`src/rtl/id_stage.sv`:
```
// Decode stage with a two-entry skid buffer (main + skid) and registered decode fields.
// Optional opcode legality check is enabled by defining ID_STAGE_ILLEGAL_EN.
module id_stage #(
  parameter int unsigned DATA_WIDTH   = 64,
  parameter int unsigned INST_WIDTH   = 32,
  parameter int unsigned IMM_TYPE_NUM = 4,
  localparam int unsigned ImmW        = $clog2(IMM_TYPE_NUM)
) (
  input  logic                  clk,
  input  logic                  rst_n,
  input  logic                  in_valid,
  output logic                  in_ready,
  input  logic [INST_WIDTH-1:0] in_inst,
  input  logic [DATA_WIDTH-1:0] in_pc,
  input  logic                  flush,
  output logic                  out_valid,
  input  logic                  out_ready,
  output logic [INST_WIDTH-1:0] out_inst,
  output logic [DATA_WIDTH-1:0] out_pc,
  output logic [ImmW-1:0]       out_imm_type,
  output logic [4:0]            out_rs1,
  output logic [4:0]            out_rs2,
  output logic [4:0]            out_rd,
  output logic                  out_illegal
);

  typedef enum logic [1:0] {StEmpty, StOne, StFull} state_e;

  state_e                r_state;
  logic                  r_in_ready;
  logic                  r_out_valid;
  logic [INST_WIDTH-1:0] r_main_inst, r_skid_inst;
  logic [DATA_WIDTH-1:0] r_main_pc, r_skid_pc;
  logic [ImmW-1:0]       r_main_imm, r_skid_imm;

  logic                  w_in_xfer;
  logic                  w_out_xfer;
  logic                  w_main_from_in;
  logic                  w_main_from_skid;
  logic                  w_skid_from_in;
  logic [ImmW-1:0]       w_new_imm;

  function automatic logic [ImmW-1:0] f_imm_type(input logic [6:0] opcode,
                                                 input logic [2:0] funct3);
    logic [ImmW-1:0] imm;
    imm = ImmW'(0);
    case (opcode)
      7'b0010011: if (funct3 == 3'b001 || funct3 == 3'b101) imm = ImmW'(1);
      7'b0100011: imm = ImmW'(2);
      7'b0110111,
      7'b0010111: imm = ImmW'(3);
      default:    imm = ImmW'(0);
    endcase
    return imm;
  endfunction

  assign w_in_xfer  = in_valid & r_in_ready;
  assign w_out_xfer = r_out_valid & out_ready;
  assign w_new_imm  = f_imm_type(in_inst[6:0], in_inst[14:12]);

  // Main takes the new word when the stage was empty or main drains the same cycle.
  assign w_main_from_in   = !flush && w_in_xfer &&
                            ((r_state == StEmpty) || (r_state == StOne && w_out_xfer));
  assign w_skid_from_in   = !flush && w_in_xfer && (r_state == StOne) && !w_out_xfer;
  assign w_main_from_skid = !flush && w_out_xfer && (r_state == StFull);

  always_ff @(posedge clk or negedge rst_n) begin
    if (!rst_n) begin
      r_state     <= StEmpty;
      r_in_ready  <= 1'b1;
      r_out_valid <= 1'b0;
    end else if (flush) begin
      r_state     <= StEmpty;
      r_in_ready  <= 1'b1;
      r_out_valid <= 1'b0;
    end else begin
      unique case (r_state)
        StEmpty: begin
          if (w_in_xfer) begin
            r_state     <= StOne;
            r_out_valid <= 1'b1;
          end
        end
        StOne: begin
          if (w_in_xfer && !w_out_xfer) begin
            r_state    <= StFull;
            r_in_ready <= 1'b0;
          end else if (!w_in_xfer && w_out_xfer) begin
            r_state     <= StEmpty;
            r_out_valid <= 1'b0;
          end
        end
        StFull: begin
          if (w_out_xfer) begin
            r_state    <= StOne;
            r_in_ready <= 1'b1;
          end
        end
        default: begin
          r_state     <= StEmpty;
          r_in_ready  <= 1'b1;
          r_out_valid <= 1'b0;
        end
      endcase
    end
  end

  always_ff @(posedge clk or negedge rst_n) begin
    if (!rst_n) begin
      r_main_inst <= '0;
      r_main_pc   <= '0;
      r_main_imm  <= '0;
      r_skid_inst <= '0;
      r_skid_pc   <= '0;
      r_skid_imm  <= '0;
    end else begin
      if (w_main_from_in) begin
        r_main_inst <= in_inst;
        r_main_pc   <= in_pc;
        r_main_imm  <= w_new_imm;
      end else if (w_main_from_skid) begin
        r_main_inst <= r_skid_inst;
        r_main_pc   <= r_skid_pc;
        r_main_imm  <= r_skid_imm;
      end
      if (w_skid_from_in) begin
        r_skid_inst <= in_inst;
        r_skid_pc   <= in_pc;
        r_skid_imm  <= w_new_imm;
      end
    end
  end

`ifdef ID_STAGE_ILLEGAL_EN
  logic r_main_ill, r_skid_ill;
  logic w_new_ill;

  always_comb begin
    w_new_ill = 1'b1;
    case (in_inst[6:0])
      7'b0110011, 7'b0010011, 7'b0000011, 7'b0100011,
      7'b0110111, 7'b0010111, 7'b1100111, 7'b1100011,
      7'b1101111, 7'b1110011, 7'b0011011, 7'b0111011: w_new_ill = 1'b0;
      default: w_new_ill = 1'b1;
    endcase
  end

  always_ff @(posedge clk or negedge rst_n) begin
    if (!rst_n) begin
      r_main_ill <= 1'b0;
      r_skid_ill <= 1'b0;
    end else begin
      if (w_main_from_in) begin
        r_main_ill <= w_new_ill;
      end else if (w_main_from_skid) begin
        r_main_ill <= r_skid_ill;
      end
      if (w_skid_from_in) begin
        r_skid_ill <= w_new_ill;
      end
    end
  end

  assign out_illegal = r_main_ill;
`else
  assign out_illegal = 1'b0;
`endif

  assign in_ready     = r_in_ready;
  assign out_valid    = r_out_valid;
  assign out_inst     = r_main_inst;
  assign out_pc       = r_main_pc;
  assign out_imm_type = r_main_imm;
  assign out_rs1      = r_main_inst[19:15];
  assign out_rs2      = r_main_inst[24:20];
  assign out_rd       = r_main_inst[11:7];

endmodule
```
`config.mk`:
```
export PLATFORM = asap7
export DESIGN_NAME = id_stage
export DESIGN_NICKNAME = d
export VERILOG_FILES = /design/src/rtl/id_stage.sv
export SDC_FILE = /design/constraint.sdc
export NUM_CORES = 1
export LEC_CHECK = 0
export BUFFER_PORTS_ARGS = -buffer_cell BUFx4_ASAP7_75t_R
export CAP_MARGIN = 20
export CORE_MARGIN = 1.2
export CORE_UTILIZATION = 35
export CORNER = WC
export DETAILED_ROUTE_END_ITERATION = 16
export SYNTH_ARGS = -nofsm -noshare
export SYNTH_HDL_FRONTEND = slang
export SYNTH_SLANG_ARGS = --single-unit
```
`constraint.sdc`:
```
# times in ps, capacitances in fF
create_clock -name clk -period 570 [get_ports clk]
set_input_delay 85.5 -clock clk [delete_from_list [all_inputs] [get_ports clk]]
set_output_delay 85.5 -clock clk [all_outputs]
set_load 5 [all_outputs]
```
==> results.ini, run 1 <==
[timing]
setup_viol_count_final=0
grt_setup_unrepaired=no
setup_tns_ps=0
finalHoldViolations=0
maxSlewHeadroom_pct=20.1
max_freq_mhz=1940
worst_pin_slew_ps=256
layout_worst_path_cycle_share_pct=90.4
period_needed_ps=515
worst_clock_skew_ps=8.59
drv_slew=0

[synth]
synth.avg_cell_area_sq_um=0.143
yosys_register_bits=200
synthSimpleGateAreaFrac_pct=7.31
synth_comb_area_leader=compound AO/OA/AOI/OAI gates
synth_top_area_share_pct=52.4
yosysUniqueCellTypes=28
synthCells=1008
synthAdderAreaFrac_pct=0
syn-cell-area_sq_um=145
yosysTopAreaCell=DFFASRHQNx1
synthXorXnorAreaFrac_pct=0
synth_warnings=1
synth-seq-area-share_pct=52.4
synthTopCellsByArea=DFFASRHQNx1, AO21x1, OA211x2
ys_async_sr_fraction_pct=100
synthFlopType=DFFASRHQNx1
synth_compound_area_share_pct=28.2

[grt]
grt_usage_pct=8.18
grt-ovfl-total=0
grt_pass1_vias=10170
grt_max_degree=61
grt_pass1_wl_mm=5.39

[setup_path]
worst_setup_path_end_kind=flop
worstPathArrival_ps=604
crit_fanout=42
worstSetupPathType=reg2reg
startpoint_type=flop
required_ps=658

[finish]
final_area_sq_um=186
layout.nets=1575
fin_cells=1635
multiInputGateArea_sq_um=51.3
drive_gt1_share_pct=32.8
final_common_cell=BUFx4
ff_latch_area_sq_um=75.8
synthToLayoutAreaGrowth_pct=28.6
final_cell_mix=BUFx4, DFFASRHQNx1, TIEHIx1, INVx1, AO21x1
antenna_cells=0
nFillCells=2090

[clocking]
cts_hold_buf=101
clk_pin_slew_ps=28
cts_root_buf=BUFx4
clock_sinks=200
clkLatencyLatePin_ps=129
htreeDepth=4
cts_tree=done
cts_setup_buffers=0
ctsLongestPathBuffers=2
numCtsBuffers=17

[routing]
vias=10836
drtPass1Iterations=4
antenna_left=0
avgViaCountPerCell=6.63
wirelength_mm=3.46
drc=0
detail_route.wl_per_cell_um=2.11
first_iter_violations=233

[pwr]
p_total_mw=1.67
worst_ir_drop_vdd_uv=2370
leakage_nw=1730
p_per_area_nw_per_um2=9010

[floorplanning]
chipWidth_um=22.7
die_height_um=22.7
core.rowCount=74
initial_utilization_pct=35.7
coreArea_sq_um=405
dieArea_sq_um=516
ios=217

[place]
gp_congestion=0.530
place_area_sq_um=173
port_buffers=215
dp_hpwl_mm=2.25
dp.cells=1502

[status]
outcome=completed

[worst_hold_path]
hp-class=in2async

[flow_run]
maxCapViolCount=0

[sequential cells by signal, indices dropped and copies added (netlist names)]
| name | cells |
|---|---|
| in_ready | 1 |
| out_imm_type | 2 |
| out_inst | 32 |
| out_pc | 64 |
| out_valid | 1 |
| r_skid_imm | 2 |
| r_skid_inst | 32 |
| r_skid_pc | 64 |
| r_state | 2 |
[report_power, final]
group	switching [mW]	internal (mW)
logic	0.366	0.361
clock network	0.120	0.133
registers	0.122	0.572
total	0.607	1.07
[through the flow]
stage / setup WS [ps] / utilization [%] / hold WS [ps]
floorplan: 136 / - / 42.7
global placement: 65.3 / 42.8 / 83.0
detailed placement: 65.1 / 42.8 / 83.8
CTS: 60.4 / 45.9 / 15.2
global route: 35.7 / 45.9 / 11.7
finish: 54.6 / 45.9 / 20.1
[metal layers]
metal,vias to the layer above,global-route usage (%),part of all wire [%],wire [um]
M7,-,0,0,0
M6,0,0,0,0
M5,0,2.33,3.6,126
M4,137,2.24,8.3,288
M3,655,16.5,48,1660
M2,6055,19.0,40,1380
M1,3989,-,-,-
[cells in the mapped netlist, types with 5 or more instances]
library cell / number
OA211x2: 98
NOR2x1: 97
AOI21x1: 95
BUFx3: 17
AO21x1: 195
DFFASRHQNx1: 200
INVx1: 198
BUFx6f: 5
BUFx12f: 7
OA21x2: 7
NAND2x1: 5
BUFx2: 61
[critical path: stages (launching register included)]
cell	delay (ps)
DFFASRHQNx1	107
INVx1	35
AND5x2	62
OA21x2	48
BUFx2	91
OA211x2	101
AOI21x1	21
[worst paths after layout]
path | cells after the start | to | slack [ps] | startpoint
worst max-delay path | 6 | out_pc[19] | 55 | r_state[1]
worst min-delay path | 4 | in_ready | 20 | rst_n
worst max register to register | 6 | out_pc[19] | 55 | r_state[1]
worst min register to register | 1 | out_pc[27] | 83 | out_pc[27]
max in group asynchronous | 5 | r_skid_inst[2] | 421 | rst_n
min in group clk | 3 | r_skid_pc[10] | 23 | in_pc[10]
[cell type report]
type / count / share of cell area (%)
tie cells: 201 / 4.73
clock inverters: 8 / 0.392
multi-input cells: 515 / 27.6
well taps: 148 / 2.32
clock buffers: 24 / 2.43
inverters: 201 / 4.77
repair buffers: 338 / 17.0
flip-flops and latches: 200 / 40.8
[cells by family (layout without fill, tap and decap cells)]
group,count (synthesis),count (layout)
flops,200,200
compound gates,398,398
simple gates,117,117
other cells,2,201
buf+inv,291,571
No activity file was read; power rests on OpenSTA's default activity.
==> run 2, diff against run 1 <==
==> constraint.sdc (replaced) <==
# times in ps, capacitances in fF
create_clock -name clk -period 415 [get_ports clk]
set_input_delay 62.25 -clock clk [delete_from_list [all_inputs] [get_ports clk]]
set_output_delay 62.25 -clock clk [all_outputs]
set_load 5 [all_outputs]
==> run 2 against run 1 <==
Compared with the run above:
- the run now ends with negative setup slack unresolved
- clock power up 37%
- final cell count up 8.6%
- count of clock-buffer cells in the layout unchanged
- register-to-register slack worse by 56 ps
- die area unchanged
- global-route usage up 0.36 points
- total power up 40%
==> results.ini, run 2 (synthesis results as in run 1) <==
[finish]
synthToLayoutAreaGrowth_pct=37.9
fin_util_pct=49.3  ; +3.3 points
final_area_sq_um=199  ; +7.3%
ff_latch_area_sq_um=75.8  ; unchanged
antenna_cells=0  ; unchanged
layout.nets=1716  ; +9.0%
multiInputGateArea_sq_um=51.5  ; +0.23%
final_common_cell=BUFx4
nFillCells=2057  ; -1.6%
final_cell_mix=BUFx4, BUFx2, DFFASRHQNx1, TIEHIx1, INVx1
drive_gt1_share_pct=38.6  ; +5.9 points

[routing]
drtPass1Iterations=4  ; unchanged
drc=0  ; unchanged
first_iter_violations=233  ; unchanged
avgViaCountPerCell=6.46  ; -2.6%
detail_route.wl_per_cell_um=2.09  ; -1.4%
vias=11467  ; +5.8%
wirelength_mm=3.70  ; +7.1%
antenna_left=0  ; unchanged

[setup_path]
critPathMaxStageDelay_ps=99  ; -8 ps
startpoint_type=flop
r2r_end=out_pc[1]
worstRegToRegCells=7  ; +1
startpoint=in_ready
crit_fanout=31  ; -26%
worstPathArrival_ps=513  ; -91 ps
cpMaxStageDelayCell=DFFASRHQNx1
worst_setup_path_end_kind=flop
required_ps=511  ; -147 ps
r2r_setup_slack_ps=-2  ; -56 ps
worstSetupPathType=reg2reg
rr_startpoint=in_ready
worstPathCellList=INVx3, AND4x2, BUFx6f, NAND2x2, BUFx10, OA211x2, AOI21x1

[floorplanning]
core.rowCount=74  ; unchanged
chipWidth_um=22.7  ; unchanged
coreArea_sq_um=405  ; unchanged
initial_utilization_pct=35.7  ; unchanged
dieArea_sq_um=516  ; unchanged
die_height_um=22.7  ; unchanged
ios=217  ; unchanged

[worst_hold_path]
hold_depth=4
hold_end=r_state[1]
hp-class=in2reg
hold_path.startpoint=out_ready

[timing]
setup_ws_ps=-1.71  ; -56.3 ps
worst_pin_slew_ps=149  ; -107 ps
setup_tns_ps=-7.31  ; -7.31 ps
period_needed_ps=417  ; -98.7 ps
max_freq_mhz=2400  ; +24%
layout_worst_path_cycle_share_pct=100  ; +10 points
worst_clock_skew_ps=8.36  ; -0.227 ps
grt_setup_unrepaired=yes
drv_slew=0  ; unchanged
finalHoldViolations=0  ; unchanged
maxSlewHeadroom_pct=53.6  ; +33 points
setup_viol_count_final=8  ; +8

[status]
violations=negative setup slack
outcome=finished with violations

[grt]
grt_pass1_vias=10774  ; +5.9%
grt_usage_pct=8.54  ; +0.36 points
grtUsagem2_pct=19.5  ; +0.49 points
globalRoute.busiestLayer=M2
grt_max_degree=57  ; -6.6%
grt_util_m3_pct=17.3  ; +0.76 points
grt_use_m4_pct=2.25  ; +0.015 points
grt-ovfl-total=0  ; unchanged
grt_pass1_wl_mm=5.62  ; +4.3%

[clocking]
numCtsBuffers=17  ; unchanged
clkLatencyLatePin_ps=131  ; about the same
clock_sinks=200  ; unchanged
clk_pin_slew_ps=26  ; about the same
cts_root_buf=BUFx4
htreeDepth=4  ; unchanged
cts_tree=done
ctsLongestPathBuffers=2  ; unchanged

[pwr]
p_per_area_nw_per_um2=11700  ; +30%
leakage_nw=2020  ; +17%
worst_ir_drop_vdd_uv=3300  ; +40%

[flow_run]
maxCapViolCount=0  ; unchanged

[place]
dp_hpwl_mm=2.38  ; +5.8%
gp_congestion=0.553  ; +4.2%
place_area_sq_um=177  ; +1.9%
port_buffers=215  ; unchanged

[run 2: cell count changes in the layout (fill, tap and decap cells not counted), sizes merged]
cell and delta:
BUF +140, OA21 +1
[run 2: power breakdown]
part | internal, mW | switching (mW)
combinational | 0.524 | 0.514
clock | 0.180 | 0.167
sequential | 0.786 | 0.166
[run 2: how the worst max path moves through the flow]
stage / depth (start not counted) / slack [ps] / endpoint
6_report: 7 / -2 / out_pc[1]
4_1_cts: 6 / -4 / out_pc[40]
3_3_place_gp: 8 / -6 / out_pc[20]
5_1_grt: 7 / -14 / out_inst[9]
2_1_floorplan: 8 / -3 / r_skid_inst[0]
3_5_place_dp: 6 / -10 / out_pc[40]
[run 2: what timing repair did]
item,in CTS,in global routing
endpoints found under the hold margin,245,0
endpoints found under the setup margin,94,103
hold buffers,197,0
pin swaps,0,7
setup buffers,3,7
gates cloned,3,6
[run 2: metal layers]
layer | wire length [um] | part of all wire, % | vias to the layer above
M5 | 165 | 4.5 | 0
M2 | 1440 | 39 | 6387
M6 | 0 | 0 | 0
M3 | 1800 | 49 | 666
M7 | 0 | 0 | -
M1 | - | - | 4273
M4 | 296 | 8.0 | 141
[run 2: cell type report]
cell class              count  share of cell area, %
clock inverters             8                  0.366
multi-input cells         516                   25.8
well taps                 148                   2.16
inverters                 201                   4.45
flip-flops and latches    200                   38.0
clock buffers              24                   2.23
tie cells                 201                   4.41
repair buffers            478                   22.6
[run 2: metrics by stage]
stage          hold slack [ps]  power (mW)  instances  worst slack, ps
6_report                  14.1        2.34       1776            -1.71
5_1_grt                   3.43        2.42       1776            -14.3
4_1_cts                   1.56        2.34       1763            -3.97
3_5_place_dp              83.7        1.96       1528            -9.85
3_3_place_gp              83.3        1.96       1528            -6.18
2_1_floorplan             19.4        1.66       1207            -3.34
[run 2: critical path, delay by kind of cell, from the launching register on]
family	cells	cell delay [ps]
DFF	1	99
and+or+nand+nor	2	80
buffers and inverters	3	105
AOI/OAI and AO/OA	2	83
==> run 3, diff against run 2 <==
--- a/config.mk
+++ b/config.mk
@@ -11,6 +11,8 @@
 export CORE_UTILIZATION = 35
 export CORNER = WC
 export DETAILED_ROUTE_END_ITERATION = 16
+export PLACE_DENSITY_LB_ADDON = 0.1
+export SETUP_SLACK_MARGIN = 30.0
 export SYNTH_ARGS = -nofsm -noshare
 export SYNTH_HDL_FRONTEND = slang
 export SYNTH_SLANG_ARGS = --single-unit
==> run 3 against run 2 <==
Compared with the run above:
- the flow now finishes without violations
- maximum frequency increased by 1.3%
- total power grew 0.13%
- die area unchanged
- core utilization fell by 0.28 points
- setup slack better by 5.4 ps
- hold slack got worse by 2.3 ps
- global-route usage up 0.25 points
- non-clock buffer count is 13 lower
- sequential power is essentially flat
- register-to-register slack gained 5 ps
==> results.ini, run 3 (synthesis results as in run 1) <==
[clocking]
htreeDepth=4  ; unchanged
cts_tree=done
clock_sinks=200  ; unchanged
clkLatencyLatePin_ps=130  ; about the same
clk_pin_slew_ps=25  ; about the same
cts_root_buf=BUFx4
numCtsBuffers=17  ; unchanged
ctsLongestPathBuffers=2  ; unchanged

[pwr]
leakage_nw=1970  ; -2.1%
p_per_area_nw_per_um2=11800  ; +0.70%
p_total_mw=2.34  ; +0.13%
worst_ir_drop_vdd_uv=3280  ; -0.76%

[timing]
worst_pin_slew_ps=131  ; -17.4 ps
setup_tns_ps=0  ; +7.31 ps
period_needed_ps=411  ; -5.36 ps
setup_ws_ps=3.65  ; +5.36 ps
maxSlewHeadroom_pct=59.0  ; +5.4 points
max_freq_mhz=2430  ; +1.3%
setup_viol_count_final=0  ; -8
worst_clock_skew_ps=7.90  ; -0.457 ps
layout_worst_path_cycle_share_pct=99.1  ; -1.3 points
finalHoldViolations=0  ; unchanged
drv_slew=0  ; unchanged
grt_setup_unrepaired=yes

[setup_path]
worst_setup_path_end_kind=flop
required_ps=512  ; about the same
crit_fanout=27  ; -13%
rr_startpoint=out_valid
startpoint=out_valid
startpoint_type=flop
worstSetupPathType=reg2reg
worstPathArrival_ps=508  ; -5 ps

[floorplanning]
coreArea_sq_um=405  ; unchanged
die_height_um=22.7  ; unchanged
dieArea_sq_um=516  ; unchanged
chipWidth_um=22.7  ; unchanged
core.rowCount=74  ; unchanged
ios=217  ; unchanged
initial_utilization_pct=35.7  ; unchanged

[finish]
antenna_cells=0  ; unchanged
final_common_cell=BUFx4
fin_util_pct=49.0  ; -0.28 points
nFillCells=2156  ; +4.8%
drive_gt1_share_pct=38.2  ; -0.47 points
final_area_sq_um=198  ; -0.56%
final_cell_mix=BUFx4, BUFx2, DFFASRHQNx1, TIEHIx1, INVx1
layout.nets=1703  ; -0.76%
synthToLayoutAreaGrowth_pct=37.1

[routing]
first_iter_violations=235  ; +0.86%
detail_route.wl_per_cell_um=2.11  ; +0.99%
vias=11422  ; -0.39%
drtPass1Iterations=4  ; unchanged
wirelength_mm=3.71  ; +0.19%
avgViaCountPerCell=6.48  ; +0.40%
drc=0  ; unchanged
antenna_left=0  ; unchanged

[grt]
grt_max_degree=55  ; -3.5%
grt_pass1_vias=10834  ; +0.56%
grt_usage_pct=8.79  ; +0.25 points
grt-ovfl-total=0  ; unchanged
grt_pass1_wl_mm=5.77  ; +2.6%

[worst_hold_path]
hp-class=in2reg
hold_path.startpoint=out_ready

[place]
dp_hpwl_mm=2.42  ; +1.7%
post-place-ws_ps=-9.72  ; +0.130 ps
gp_congestion=0.529  ; -4.3%
port_buffers=215  ; unchanged
place_area_sq_um=176  ; -0.13%

[status]
outcome=completed

[flow_run]
maxCapViolCount=0  ; unchanged

run 3: cell count changes in the layout (fill, tap and decap cells not counted), moves of 2 or more:
cell	change
INVx5	-3
BUFx10	+3
INVx1	-2
BUFx4f	+2
BUFx2	-2
INVx2	+2
BUFx4	-4
BUFx3	-6
BUFx6f	-5
BUFx8	+2
run 3: cell type report:
class / count / area (sq um) / share of cell area, %
flip-flops and latches: 200 / 75.8 / 38.2
multi-input cells: 516 / 51.4 / 25.9
repair buffers: 465 / 43.7 / 22.0
inverters: 201 / 8.89 / 4.49
tie cells: 201 / 8.79 / 4.43
clock buffers: 27 / 5.03 / 2.54
well taps: 148 / 4.32 / 2.18
clock inverters: 4 / 0.321 / 0.162
run 3: stage by stage:
stage | std cells | hold slack [ps]
6_report | 1762 | 11.8
5_1_grt | 1762 | 4.72
4_1_cts | 1759 | 0.472
3_5_place_dp | 1526 | 84.1
3_3_place_gp | 1526 | 83.8
2_1_floorplan | 1207 | 19.4
run 3: path summary, 6_finish.rpt:
path / end / slack [ps] / cells after the start
min reg2reg: out_pc[41] / 83 / 1
min: r_state[1] / 12 / 4
max: out_imm_type[1] / 4 / 7
min in group asynchronous: out_pc[62] / 26 / 4
max reg2reg: out_imm_type[1] / 4 / 7
max in group asynchronous: in_ready / 294 / 4
run 3: layer usage:
layer	share of wire [%]	wire length (um)	track usage, %
M2	41	1510	20.5
M6	0	0	0
M5	3.2	119	2.36
M4	7.7	285	2.52
M3	48	1790	17.6
M7	0	0	0
run 3: critical path: stages, from the launching register on:
cell and delay, ps:
DFFASRHQNx1 106, INVx3 22, AO21x2 58, BUFx12f 45, OAI21x1 28, BUFx3 38
AO222x2 65, INVx2 13
run 3: where the power goes:
part	internal (mW)	total [mW]	switching (mW)
clock	0.197	0.355	0.158
combinational	0.520	1.03	0.511
sequential	0.786	0.953	0.167
total	1.50	2.34	0.836
run 3: timing repair:
item,CTS,global route
pin swaps,2,2
endpoints found under the setup margin,202,238
setup buffers,4,0
hold endpoints to repair,242,4
cloned,4,0
hold buffers,194,3
